## config.mk

```make
export PLATFORM = ihp-sg13g2
export DESIGN_NAME = uart_tx_fifo
export DESIGN_NICKNAME = d
export VERILOG_FILES = /design/src/rtl/uart_pkg.sv /design/src/rtl/byte_fifo.sv /design/src/rtl/uart_tx_fifo.sv
export SDC_FILE = /design/constraint.sdc
export NUM_CORES = 1
export LEC_CHECK = 0
export ABC_AREA = 1
export BUFFER_PORTS_ARGS = -buffer_cell sg13g2_buf_2
export CAP_MARGIN = 20
export CORE_MARGIN = 18
export CORE_UTILIZATION = 54
export CTS_CLUSTER_DIAMETER = 80
export CTS_CLUSTER_SIZE = 5
export DETAILED_ROUTE_END_ITERATION = 12
export HOLD_SLACK_MARGIN = 0.15
export PLACE_DENSITY = 0.86
export SLEW_MARGIN = 40
export SYNTH_ARGS = -nofsm -noshare
export SYNTH_HDL_FRONTEND = slang
export SYNTH_SLANG_ARGS = --single-unit
export TNS_END_PERCENT = 5
```

## constraint.sdc

```tcl
create_clock -name clk -period 1.3 [get_ports clk]
set_clock_uncertainty 0.15 [all_clocks]
set_input_delay 0.065 -clock clk [delete_from_list [all_inputs] [get_ports clk]]
set_output_delay 0.065 -clock clk [all_outputs]
set_load 0.005 [all_outputs]
```

## src/rtl/uart_pkg.sv

```systemverilog
// Shared UART definitions: bit-period math, transmitter state encoding and frame length.
package uart_pkg;

    localparam int unsigned BYTE_W = 8;

    typedef enum logic [1:0] {
        IDLE  = 2'd0,
        START = 2'd1,
        DATA  = 2'd2,
        STOP  = 2'd3
    } tx_state_e;

    function automatic int unsigned clks_per_bit(input int unsigned clk_hz, input int unsigned baud);
        return clk_hz / baud;
    endfunction

    // Clock cycles from the start-bit edge to the end of the last stop bit.
    function automatic int unsigned frame_clks(input int unsigned cpb, input int unsigned stop_bits);
        return (9 + stop_bits) * cpb;
    endfunction

endpackage

```

## src/rtl/byte_fifo.sv

```systemverilog
// Byte FIFO with show-ahead read; full/empty derived from an occupancy counter.
module byte_fifo import uart_pkg::*; #(
    parameter int unsigned DEPTH = 4
) (
    input  logic              clk,
    input  logic              rst,
    input  logic              wr_en,
    input  logic [BYTE_W-1:0] wr_data,
    input  logic              rd_en,
    output logic [BYTE_W-1:0] rd_data,
    output logic              full,
    output logic              empty
);

    localparam int unsigned PTR_W = $clog2(DEPTH);
    localparam int unsigned CNT_W = PTR_W + 1;

    logic [BYTE_W-1:0] mem [DEPTH];
    logic [PTR_W-1:0]  wr_ptr;
    logic [PTR_W-1:0]  rd_ptr;
    logic [CNT_W-1:0]  count;
    logic              do_wr;
    logic              do_rd;

    assign full    = (count == CNT_W'(DEPTH));
    assign empty   = (count == '0);
    assign do_wr   = wr_en & ~full;
    assign do_rd   = rd_en & ~empty;
    assign rd_data = mem[rd_ptr];

    // Pointers wrap naturally at DEPTH since DEPTH is a power of two.
    always_ff @(posedge clk) begin
        if (rst) begin
            wr_ptr <= '0;
            rd_ptr <= '0;
            count  <= '0;
        end else begin
            if (do_wr) wr_ptr <= wr_ptr + PTR_W'(1);
            if (do_rd) rd_ptr <= rd_ptr + PTR_W'(1);
            case ({do_wr, do_rd})
                2'b10:   count <= count + CNT_W'(1);
                2'b01:   count <= count - CNT_W'(1);
                default: count <= count;
            endcase
        end
    end

    always_ff @(posedge clk) begin
        if (do_wr) mem[wr_ptr] <= wr_data;
    end

endmodule

```

## src/rtl/uart_tx_fifo.sv

```systemverilog
// UART transmitter (8N1/8N2) fed by a small byte FIFO with a valid/ready push interface.
module uart_tx_fifo import uart_pkg::*; #(
    parameter int unsigned CLK_HZ     = 12000000,
    parameter int unsigned BAUD       = 115200,
    parameter int unsigned FIFO_DEPTH = 4,
    parameter int unsigned STOP_BITS  = 1
) (
    input  logic              clk,
    input  logic              rst,
    input  logic [BYTE_W-1:0] in_data,
    input  logic              in_valid,
    output logic              in_ready,
    output logic              tx,
    output logic              busy
);

    localparam int unsigned CPB       = clks_per_bit(CLK_HZ, BAUD);
    localparam int unsigned STOP_CLKS = STOP_BITS * CPB;
    localparam int unsigned CNT_W     = $clog2(STOP_CLKS);
    localparam logic [CNT_W-1:0] BIT_RELOAD  = CNT_W'(CPB - 1);
    localparam logic [CNT_W-1:0] STOP_RELOAD = CNT_W'(STOP_CLKS - 1);

    tx_state_e         state;
    tx_state_e         state_d;
    logic [CNT_W-1:0]  cnt;
    logic [CNT_W-1:0]  cnt_d;
    logic [2:0]        bit_idx;
    logic [2:0]        bit_idx_d;
    logic [BYTE_W-1:0] shift;
    logic [BYTE_W-1:0] shift_d;
    logic              tx_d;
    logic              pop;
    logic              ready_en;
    logic              wr_en;
    logic              fifo_full;
    logic              fifo_empty;
    logic [BYTE_W-1:0] fifo_rd_data;

    // ready_en keeps in_ready low through reset and releases it on the first edge after.
    assign in_ready = ready_en & ~fifo_full;
    assign wr_en    = in_valid & in_ready;

    byte_fifo #(.DEPTH(FIFO_DEPTH)) u_fifo (
        .clk     (clk),
        .rst     (rst),
        .wr_en   (wr_en),
        .wr_data (in_data),
        .rd_en   (pop),
        .rd_data (fifo_rd_data),
        .full    (fifo_full),
        .empty   (fifo_empty)
    );

    always_ff @(posedge clk) begin
        if (rst) state <= IDLE;
        else     state <= state_d;
    end

    always_comb begin
        state_d = state;
        case (state)
            IDLE:    if (!fifo_empty) state_d = START;
            START:   if (cnt == '0) state_d = DATA;
            DATA:    if (cnt == '0 && bit_idx == 3'd7) state_d = STOP;
            STOP:    if (cnt == '0) state_d = fifo_empty ? IDLE : START;
            default: state_d = IDLE;
        endcase
    end

    // Datapath next values; a pop always coincides with driving the start bit.
    always_comb begin
        pop       = 1'b0;
        tx_d      = tx;
        cnt_d     = cnt;
        bit_idx_d = bit_idx;
        shift_d   = shift;
        case (state)
            IDLE: begin
                tx_d = 1'b1;
                if (!fifo_empty) begin
                    pop     = 1'b1;
                    shift_d = fifo_rd_data;
                    tx_d    = 1'b0;
                    cnt_d   = BIT_RELOAD;
                end
            end
            START: begin
                cnt_d = cnt - CNT_W'(1);
                if (cnt == '0) begin
                    tx_d      = shift[0];
                    bit_idx_d = 3'd0;
                    cnt_d     = BIT_RELOAD;
                end
            end
            DATA: begin
                cnt_d = cnt - CNT_W'(1);
                if (cnt == '0) begin
                    if (bit_idx == 3'd7) begin
                        tx_d  = 1'b1;
                        cnt_d = STOP_RELOAD;
                    end else begin
                        shift_d   = shift >> 1;
                        tx_d      = shift[1];
                        bit_idx_d = bit_idx + 3'd1;
                        cnt_d     = BIT_RELOAD;
                    end
                end
            end
            STOP: begin
                cnt_d = cnt - CNT_W'(1);
                if (cnt == '0) begin
                    tx_d = 1'b1;
                    if (!fifo_empty) begin
                        pop     = 1'b1;
                        shift_d = fifo_rd_data;
                        tx_d    = 1'b0;
                        cnt_d   = BIT_RELOAD;
                    end
                end
            end
            default: tx_d = 1'b1;
        endcase
    end

    // busy looks ahead one edge so it tracks the FIFO occupancy and state being registered now.
    always_ff @(posedge clk) begin
        if (rst) begin
            tx       <= 1'b1;
            cnt      <= '0;
            bit_idx  <= '0;
            shift    <= '0;
            busy     <= 1'b0;
            ready_en <= 1'b0;
        end else begin
            tx       <= tx_d;
            cnt      <= cnt_d;
            bit_idx  <= bit_idx_d;
            shift    <= shift_d;
            busy     <= (state_d != IDLE) | wr_en | ~fifo_empty;
            ready_en <= 1'b1;
        end
    end

endmodule

```

# After elaboration in Yosys (flattened, before gate mapping)
# Memories as Yosys holds them, arrays and structs flattened. A register that Yosys moved wholly into a read port is not among the register bits.
# Cells that the tools add are included.
[word_totals]
n_memories = 1
register_bits = 30
out_inout_bits = 3
input_bits = 11
ram_bits = 32
[classes]
eq_ne = 12
n_bitwise = 8
reduce_logical = 12
add_sub_neg = 6
muxes = 35
[memory_table]
columns = ["name", "depth", "width", "rd", "rd_ports_with_merged_regs", "write_ports", "line_no", "text"]
rows = [
  ["u_fifo.mem", 4, 8, 1, 1, 1, "byte_fifo.sv:18", "logic [BYTE_W-1:0] mem [DEPTH];"],
]
[ops]
columns = ["operator", "count"]
rows = [
  ["two-way mux 8 bit", 4],
  ["two-way mux 7 bit", 4],
  ["one-hot mux 8 bit (3 select lines)", 1],
  ["one-hot mux 7 bit (3 select lines)", 1],
  ["two-way mux 2 bit", 6],
  ["one-hot mux 3 bit (2 select lines)", 2],
  ["two-way mux 1 bit", 11],
  ["inequality test 2 bit, second input constant", 5],
  ["two-way mux 3 bit", 3],
  ["one-hot mux 2 bit (4 select lines)", 1],
  ["AND reduction 4 bit", 2],
  ["logical NOT 7 bit", 1],
  ["subtractor 7 x 1 -> 7 bit, second input constant", 1],
  ["adder 3 x 1 -> 3 bit, second input constant", 2],
  ["== test 2 bit, second input constant", 3],
  ["== test 3 bit, second input constant", 2],
  ["nonzero test 2 bit", 3],
  ["adder 2 x 1 -> 2 bit, second input constant", 2],
  ["AND 1 bit", 4],
  ["== test 2 x 1 -> 1 bit, second input constant", 2],
  ["one-hot mux 1 bit (4 select lines)", 1],
  ["logical NOT 3 bit", 1],
  ["AND reduction 3 bit", 1],
  ["nonzero test 3 bit", 1],
  ["other kinds (7)", 9],
]

# Longest topological paths before layout
# Gate-level depths: netlist of run 1.
[depth]
depth_word = 7
ltp_mapped = 12
mapped_depth_nobuf = 11

# By module
# From an unflattened synthesis of run 1, not the netlist that was laid out.
[unflattened]
cells_unflattened = 398
hier_area_um2 = 5874.7
[by_module_without_submodules]
columns = ["mod", "n_inst", "area_per_inst_um2", "cells_per_inst", "seq_area_each_um2"]
rows = [
  ["byte_fifo", 1, 3496.0, 217, 2008.5],
  ["uart_tx_fifo", 1, 2378.7, 181, 1126.7],
]

# Worst setup path before layout of run 1
# No wires, ideal clock.
[synth_path]
path_type = "register to register"
startpoint = "register cnt[0]"
endpoint = "register u_fifo.count[0]"
stages_incl_launch_ff = 11
t_required_ns = 1.028
n_path_buf = 1
arrival_ns = 1.000
synth_period_minus_slack_ns = 1.272
path_slack_ns = 0.028
path_cell_list = "dfrbpq_1 > nor2_2 > nand3_1 > nor2b_2 > nand3_1 > buf_4 > nand2_2 > nand2_2 > xnor2_1 > xnor2_1 > nor2_1"
[synth_between]
elab_chain_cells = 6
[synth_lines]
columns = ["item", "line_no", "text"]
rows = [
  ["start: declaration", "uart_tx_fifo.sv:25", "logic [CNT_W-1:0] cnt;"],
  ["start signal: assignment", "uart_tx_fifo.sv:136", "cnt <= cnt_d;"],
  ["logical NOT 7 bit *", "uart_tx_fifo.sv:111", "if (cnt == '0) begin"],
  ["two-way mux 1 bit *", "uart_tx_fifo.sv:111", ""],
  ["one-hot mux 1 bit (2 select lines) *", "uart_tx_fifo.sv:77", "case (state)"],
  ["AND 1 bit *", "byte_fifo.sv:28", "assign do_rd = rd_en & ~empty;"],
  ["== test 2 x 1 -> 1 bit or == test 2 bit (tied branches)", "byte_fifo.sv:40", "case ({do_wr, do_rd})"],
  ["one-hot mux 3 bit (2 select lines) or nonzero test 2 bit (tied branches)", "--", ""],
  ["end signal: assignment", "byte_fifo.sv:41", "2'b10: count <= count + CNT_W'(1);"],
  ["end signal: assignment", "byte_fifo.sv:42", "2'b01: count <= count - CNT_W'(1);"],
  ["end signal: assignment", "byte_fifo.sv:43", "default: count <= count;"],
  ["end: declaration", "byte_fifo.sv:21", "logic [CNT_W-1:0] count;"],
]
# Mark *: on every way between the ends. The rest lies on a longest branch, timed or not.
# A chain may end at the register's enable or synchronous reset.

# Worst setup path after layout of run 1
[layout_path]
startpoint = "register cnt[1]"
endpoint = "register u_fifo.count[2]"
# The elaborated chain is that of the path after synthesis.

==> impl_metrics.ini, run 1 <==
[run_status]
status = finished, violations left
violations = negative hold slack, max-fanout violations, negative setup slack

[pwr]
power.share.switching_pct = 26.9
pwr-share-comb_pct = 32.4
power_switching_mw = 2.09
p_clk_share_pct = 18.5
seqPwrFrac_pct = 49.1
vdd_drop_max_mv = 8.87
power_density_nw_per_um2 = 1050
p_leak_nw = 218
intPower_mw = 5.68
fin_total_pwr_mw = 7.77

[sta]
setup_viol = 9
fmax_mhz = 749
fanout_violations = 1
setup_slack_ns = -0.0355
hold_violations = 4
worst_pin_slew_ns = 0.193
drv_slew = 0
maxSlewHeadroom_pct = 92.3
setup_tns_ns = -0.154
timing.final.crit_share_pct = 103
hold_slack_ns = -0.223
rsz0062_at_grt = yes
period_minus_slack_ns = 1.34

[global_routing]
grt_max_degree = 17
grt_pass1_vias = 2857
grt_pass1_wl_mm = 17.0
overflow = 0
grtUsageTotal_pct = 7.84
antenna_found_initial = 0

[cts]
clk_path_buf_depth = 2
cts_tree = done
cts_buffers = 17
clock-sinks = 64
htree_levels = 4
cts-root-buf = buf_4
hold_buffers = 23
cts.clk_slew.worst_paths_ns = 0.03
clk_latency_ns = 0.32

[worst_hold_path]
hold_class = input port to flip-flop

[yosys]
yosys.cell_types.count = 27
yosys_warnings = 1
syn_area_um2 = 5640
avgSynthCellArea_um2 = 15.4
ys_seq_area_share_pct = 55.6
synthCells = 367
synth_ff_type = dfrbpq_1
yosys.area.top_type_share_pct = 55.6
ys_seq_elements = 64
synth_top_area_cell = dfrbpq_1
ys_top_cells_by_area = dfrbpq_1 56%, o21ai_1 10%, a21oi_1 6.6%
netlist_top_cells_count = 64 x dfrbpq_1, 64 x o21ai_1, 48 x nand2_1

[critical_path]
start_kind = flip-flop
path_delay_family = simple AND/OR/NAND/NOR gates
reg2reg_from = cnt[1]
reg2reg_depth = 11
crit_end = u_fifo.count[2]
end_kind = flip-flop
startpoint = cnt[1]
r2r-end = u_fifo.count[2]
arrival_ns = 1.40
crit_chain = nor2_2 > nand3_1 > nor2b_2 > nand3_1 > buf_4 > nand2_2 > buf_1 > nand4_1 > nand2_1 > nand2_1 > nor2b_2
worstPathRequired_ns = 1.36
reg2reg_slack_ns = -0.04
worstSetupPathType = flip-flop to flip-flop
crit_path_max_incr_delay_ns = 0.18
cp_slowest_cell = dfrbpq_2
crit_buf_inv = 2
path_depth = 11
worstPathMaxFanout = 3

[die]
die_area_um2 = 19100
core-area_um2 = 10000
die_height_um = 138
num_tap_cells = 0
die_x_um = 138
initial_core_util_pct = 56.4
rows = 26
ioPinCount = 14

[placed_design]
dpl.cell_count = 464
gp_congestion = 0.460
port_buffers = 13
dp_hpwl_mm = 6.77

[detailed_routing]
wl_per_cell_um = 19.7
drtIter0Drc = 221
routed-via-count = 2870
vias_per_cell = 5.51
dr.pass1.iters = 4
antenna_left = 0
drc_errors = 0
postRouteWirelength_mm = 10.2

[final_layout]
fin_nets = 534
area_growth_pct = 31.3
fillers = 423
diodes = 0
final_cells = 521
final_util_pct = 74.0
drive_gt1_share_pct = 14.2

[run]
drv_cap = 0
-- placed cells by master, fill, tap and decap left out, drive strengths merged --
| master | count |
|---|---|
| and2 | 2 |
| nor2b | 11 |
| dfrbpq | 64 |
| a21oi | 41 |
| nand3b | 1 |
| nand2 | 53 |
| nor3 | 8 |
| nand2b | 2 |
| dlygate4sd3 | 23 |
| nor2 | 43 |
| a221oi | 2 |
| nand4 | 1 |
| tiehi | 64 |
| o21ai | 64 |
| xnor2 | 2 |
| nand3 | 11 |
| and3 | 1 |
| buf | 82 |
| inv | 46 |
-- power groups by stage --
| stage | Sequential, mW | Combinational, mW | Clock [mW] |
|---|---|---|---|
| finish | 3.82 | 2.52 | 1.44 |
| global placement | 3.80 | 1.76 | 0 |
| CTS | 3.80 | 2.37 | 1.46 |
| floorplan | 3.75 | 1.41 | 0 |
| detailed placement | 3.83 | 1.86 | 0 |
| global route | 3.87 | 2.80 | 1.55 |
-- state kept, by name, summed over array words and instances (netlist names), named ones only --
signal         cells
u_fifo.wr_ptr      2
state              2
bit_idx            3
u_fifo.rd_ptr      2
ready_en           1
u_fifo.count       3
busy               1
cnt                7
shift              8
tx                 1
u_fifo.mem        32
-- metrics by stage --
step	hold slack [ns]	setup slack [ns]	cell area (um^2)
finish	-0.223	-0.0355	7400
global route	-0.251	-0.165	7400
floorplan	0.0576	0.0283	6090
CTS	-0.242	-0.0525	7340
detailed placement	0.103	-0.103	6390
global placement	0.0992	-0.0226	6390
-- how the worst min path moves through the flow --
stage	from	cells after the start	end	slack (ns)
final	rst	2	u_fifo.count[0]	-0.22
after global placement	rst	2	u_fifo.count[0]	0.1
after CTS	rst	2	u_fifo.count[0]	-0.24
after global routing	rst	2	u_fifo.count[0]	-0.25
after floorplan	in_data[7]	2	u_fifo.mem[3][7]	0.06
after detailed placement	rst	2	u_fifo.count[0]	0.10
-- what timing repair did --
action                     CTS  global route
pin swaps                    8             9
hold endpoints to repair    64             4
setup buffers               15             3
setup endpoints to repair   18            50
gates resized for setup     13            11
-- cell type report --
type | instances | area, um^2 | share of cell area, %
repair buffers | 88 | 1000 | 13.5
inverters | 46 | 274 | 3.70
flip-flops and latches | 64 | 3140 | 42.5
multi-input cells | 242 | 2130 | 28.7
clock buffers | 17 | 392 | 5.30
tie cells | 64 | 464 | 6.28
-- layer usage --
layer   vias up  routed length (um)  track usage, %
Metal5        -                  34               0
Metal3      107                3700            10.3
Metal4        3                 565          0.0731
Metal2     1258                5950            22.6
Metal1     1502                   -               -
-- cells by family after synthesis --
logic type | Yosys count | share of synthesized area, %
simple gates | 133 | 19.1
flops | 64 | 55.6
compound gates | 107 | 17.4
buf+inv | 60 | 7.27
other cells | 1 | 0.129
xor+xnor | 2 | 0.515
(Power assumes the default switching activity.)
==> run 2: changes to the inputs <==
- CORE_UTILIZATION: 54 -> 53
- PLACE_DENSITY: 0.86 -> 0.85
- SKIP_CTS_REPAIR_TIMING: default -> 1
==> run 2 against run 1 <==
The flow still finishes with violations (negative hold slack, max-fanout violations, negative setup slack). Cell count is 3.8% lower. Critical endpoint is now u_fifo.count[0]. Register-to-register slack lost 0.08 ns. Sequential power about the same. Total power shrank 6.3%. Global-route usage shrank 1.0 points. Die area increased by 1.4%. Maximum frequency shrank 5.8%. Clock power is essentially flat. Via count shrank 6.1%. Combinational power shrank 19%. First-iteration DRC count fell by 21%.
==> impl_metrics.ini, run 2 (synthesized netlist as in run 1, its figures left out) <==
[run_status]
status = finished, violations left
violations = negative hold slack, max-fanout violations, negative setup slack

[die]
rows = 27
die_height_um = 139
die_x_um = 139
die_area_um2 = 19400
num_tap_cells = 0
core-area_um2 = 10500
ioPinCount = 14
initial_core_util_pct = 53.8

[cts]
clk_path_buf_depth = 2
htree_levels = 4
clock-sinks = 64
cts_buffers = 17
cts-root-buf = buf_4
cts.clk_slew.worst_paths_ns = 0.03
cts_tree = done
clk_latency_ns = 0.33

[critical_path]
worstPathRequired_ns = 1.35
arrival_ns = 1.47
crit_chain = nor2_2 > nand3_1 > nor2b_2 > nand3_1 > buf_4 > nand2_2 > nand2_2 > xnor2_1 > xnor2_1 > nor2_1
end_kind = flip-flop
cp_slowest_cell = dfrbpq_2
worstSetupPathType = flip-flop to flip-flop
start_kind = flip-flop
worstPathMaxFanout = 5
crit_path_max_incr_delay_ns = 0.19

[sta]
rsz0062_at_grt = yes
hold_violations = 1
drv_slew = 0
fanout_violations = 1
worst_pin_slew_ns = 0.240
setup_slack_ns = -0.118
timing.final.crit_share_pct = 109
hold_slack_ns = -0.277
fmax_mhz = 705
period_minus_slack_ns = 1.42
setup_viol = 14
setup_tns_ns = -0.921
maxSlewHeadroom_pct = 90.4

[global_routing]
grt_max_degree = 17
grtUsageTotal_pct = 6.81
grt_pass1_wl_mm = 14.9
grt_pass1_vias = 2638
overflow = 0
antenna_found_initial = 0

[placed_design]
dp_hpwl_mm = 6.71
port_buffers = 13
gp_congestion = 0.453

[pwr]
power_density_nw_per_um2 = 1030
vdd_drop_max_mv = 20.3
fin_total_pwr_mw = 7.28
p_leak_nw = 258

[detailed_routing]
postRouteWirelength_mm = 9.40
routed-via-count = 2694
drtIter0Drc = 174
wl_per_cell_um = 18.8
vias_per_cell = 5.38
drc_errors = 0
dr.pass1.iters = 4
antenna_left = 0

[run]
drv_cap = 0

[worst_hold_path]
hold_class = input port to flip-flop

[final_layout]
fin_nets = 514
area_growth_pct = 25.1
diodes = 0
top_register = u_fifo.mem
largest_register_ff_count = 32
final_util_pct = 67.3
layout_common_cells = 64 x o21ai_1, 64 x tiehi, 62 x dfrbpq_1, 46 x nand2_1, 42 x inv_1
drive_gt1_share_pct = 12.4
reg_top3 = u_fifo.mem: 32 flops, shift: 8 flops, cnt: 7 flops
## run 2: worst paths after layout
path | start | to | slack [ns] | cells past startpoint
setup / recovery | cnt[1] | u_fifo.count[0] | -0.12 | 10
hold / removal | rst | u_fifo.count[1] | -0.28 | 2
setup reg to reg | cnt[1] | u_fifo.count[0] | -0.12 | 10
hold reg to reg | u_fifo.mem[2][4] | u_fifo.mem[2][4] | 0.14 | 2
## run 2: final cells by class
type | count | area (um^2)
clock buffer | 17 | 392
multi-input combinational | 242 | 2110
inverter | 46 | 269
tie | 64 | 464
sequential | 64 | 3140
fill | 495 | 3430
timing repair buffer | 68 | 677
## run 2: worst max-delay path, delay by kind of cell, from the launching register on
kind                   cells  cell delay (ns)
AND/OR/NAND/NOR            7             0.56
XOR/XNOR                   2             0.29
flip-flops                 1             0.19
buffers and inverters      1             0.11
## run 2: through the flow
stage / std cells / setup slack [ns] / cell area [um^2]
after CTS: 484 / -0.121 / 6770
after floorplan: 430 / 0.0283 / 6090
after detailed placement: 467 / -0.0845 / 6370
after global placement: 467 / -0.00517 / 6370
after global routing: 501 / -0.214 / 7050
final: 501 / -0.118 / 7050
## run 2: metal layers
| layer | wire, um | vias up | track usage (%) |
|---|---|---|---|
| Metal1 | - | 1455 | - |
| Metal2 | 5260 | 1152 | 19.0 |
| Metal3 | 3620 | 87 | 9.43 |
| Metal4 | 519 | 0 | 0.121 |
| Metal5 | 0 | - | 0 |
## run 2: power breakdown
group	switching, mW	internal (mW)
combinational	1.21	0.817
sequential	0.239	3.56
clock	0.523	0.925
==> run 3: changes to the inputs <==
- CORE_ASPECT_RATIO: default -> 1.5
- SETUP_SLACK_MARGIN: default -> 0.5
==> run 3 against run 2 <==
The flow still finishes with violations (negative hold slack, max-fanout violations, negative setup slack). Sequential cell count unchanged. Cell count up 1.8%. Cell area rose by 1.6%. Critical path type unchanged. Highest routed layer unchanged.
==> impl_metrics.ini, run 3 (synthesized netlist as in run 1, its figures left out) <==
[run_status]
status = finished, violations left
violations = negative hold slack, max-fanout violations, negative setup slack

[pwr]
power_switching_mw = 2.05
p_clk_share_pct = 21.5
pwr-share-comb_pct = 28.0
power_density_nw_per_um2 = 1060
power.share.switching_pct = 27.1
vdd_drop_max_mv = 10.6
seqPwrFrac_pct = 50.4
p_leak_nw = 240
intPower_mw = 5.53

[critical_path]
arrival_ns = 1.43
reg2reg_depth = 13
path_delay_family = simple AND/OR/NAND/NOR gates
worstPathMaxFanout = 4
end_kind = flip-flop
cp_slowest_cell = dfrbpq_2
start_kind = flip-flop
path_depth = 13
crit_buf_inv = 3
worstPathRequired_ns = 1.36
crit_path_max_incr_delay_ns = 0.19
crit_chain = nor2_2 > nand3_1 > nor2b_2 > nand3_1 > buf_4 > nand2_2 > nand2_2 > buf_2 > inv_2 > nand3b_1 > nand2_1 > nor2_1 > nor2_1
worstSetupPathType = flip-flop to flip-flop

[cts]
cts_buffers = 17
htree_levels = 4
cts_tree = done
clock-sinks = 64
clk_latency_ns = 0.33
clk_path_buf_depth = 2
cts.clk_slew.worst_paths_ns = 0.03
cts-root-buf = buf_4

[sta]
setup_viol = 11
hold_slack_ns = -0.257
drv_slew = 0
setup_slack_ns = -0.0676
fanout_violations = 1
maxSlewHeadroom_pct = 92.4
fmax_mhz = 731
hold_violations = 16
worst_pin_slew_ns = 0.191
period_minus_slack_ns = 1.37
rsz0062_at_grt = yes
timing.final.crit_share_pct = 105

[final_layout]
largest_register_ff_count = 32
seq_area_um2 = 3140
drive_gt1_share_pct = 14.1
area_growth_pct = 27.1
top_register = u_fifo.mem
diodes = 0
fin_nets = 508
fillers = 534
reg_top3 = u_fifo.mem: 32 flops, shift: 8 flops, cnt: 7 flops
final_util_pct = 68.8
multi_input_area_um2 = 2130
layout_common_cells = 64 x o21ai_1, 64 x tiehi, 61 x dfrbpq_1, 44 x nand2_1, 41 x inv_1

[detailed_routing]
dr.pass1.iters = 4
drtIter0Drc = 173
wl_per_cell_um = 19.0
routed-via-count = 2746
metal2Wirelength_mm = 6.18
antenna_left = 0
metal3WireLength_mm = 3.18
drc_errors = 0
postRouteWirelength_mm = 9.68
vias_per_cell = 5.38
wl_metal4_um = 317

[placed_design]
port_buffers = 13
gp_congestion = 0.465
dp_hpwl_mm = 7.13

[die]
initial_core_util_pct = 54.1
num_tap_cells = 0
die_area_um2 = 19500
ioPinCount = 14
die_height_um = 162
die_x_um = 120
core-area_um2 = 10400
rows = 33

[worst_hold_path]
hold_class = input port to flip-flop
min_path_cells = 2

[global_routing]
grt_max_degree = 17
overflow = 0
grt_pass1_wl_mm = 16.2
grtUsageTotal_pct = 7.41
antenna_found_initial = 0
grt_pass1_vias = 2746

[run]
drv_cap = 0
[run 3: cell count changes in the layout (fill, tap and decap cells not counted), sizes merged]
cell,before,now
buf,73,84
dlygate4sd3,12,10
[run 3: through the flow]
| stage | instance area [um^2] | total power [mW] | setup WS (ns) | instances | setup TNS, ns |
|---|---|---|---|---|---|
| 2_1_floorplan | 6100 | 5.17 | 0.0354 | 430 | 0 |
| 3_3_place_gp | 6380 | 5.59 | -0.00855 | 462 | -0.00958 |
| 3_5_place_dp | 6380 | 5.72 | -0.0613 | 462 | -0.572 |
| 4_1_cts | 6880 | 7.38 | -0.0726 | 494 | -1.03 |
| 5_1_grt | 7170 | 8.02 | -0.172 | 510 | -3.20 |
| 6_report | 7170 | 7.58 | -0.0676 | 510 | -0.334 |
[run 3: cell type report]
class                      count  area share, %
clock buffer                  32           6.99
tie                           64           6.48
inverter                      46           3.82
sequential                    64           43.8
multi-input combinational    242           29.7
timing repair buffer          62           9.22
[run 3: power by group through the flow]
stage          registers [mW]  logic [mW]  clock network, mW
3_3_place_gp             3.82        1.77                  0
2_1_floorplan            3.76        1.41                  0
3_5_place_dp             3.84        1.88                  0
4_1_cts                  3.82        1.90               1.66
5_1_grt                  3.87        2.39               1.76
6_report                 3.83        2.13               1.63
[run 3: layer usage]
| metal | global-route usage (%) | vias to the layer above | share of wire [%] |
|---|---|---|---|
| Metal1 | - | 1466 | - |
| Metal2 | 21.5 | 1214 | 64 |
| Metal3 | 9.50 | 66 | 33 |
| Metal4 | 0 | 0 | 3.3 |
| Metal5 | 0 | - | 0 |
[run 3: final timing paths]
path / from / endpoint / slack [ns]
hold reg to reg: u_fifo.mem[0][3] / u_fifo.mem[0][3] / 0.14
setup / recovery: cnt[1] / u_fifo.count[1] / -0.07
setup reg to reg: cnt[1] / u_fifo.count[1] / -0.07
hold / removal: rst / busy / -0.26
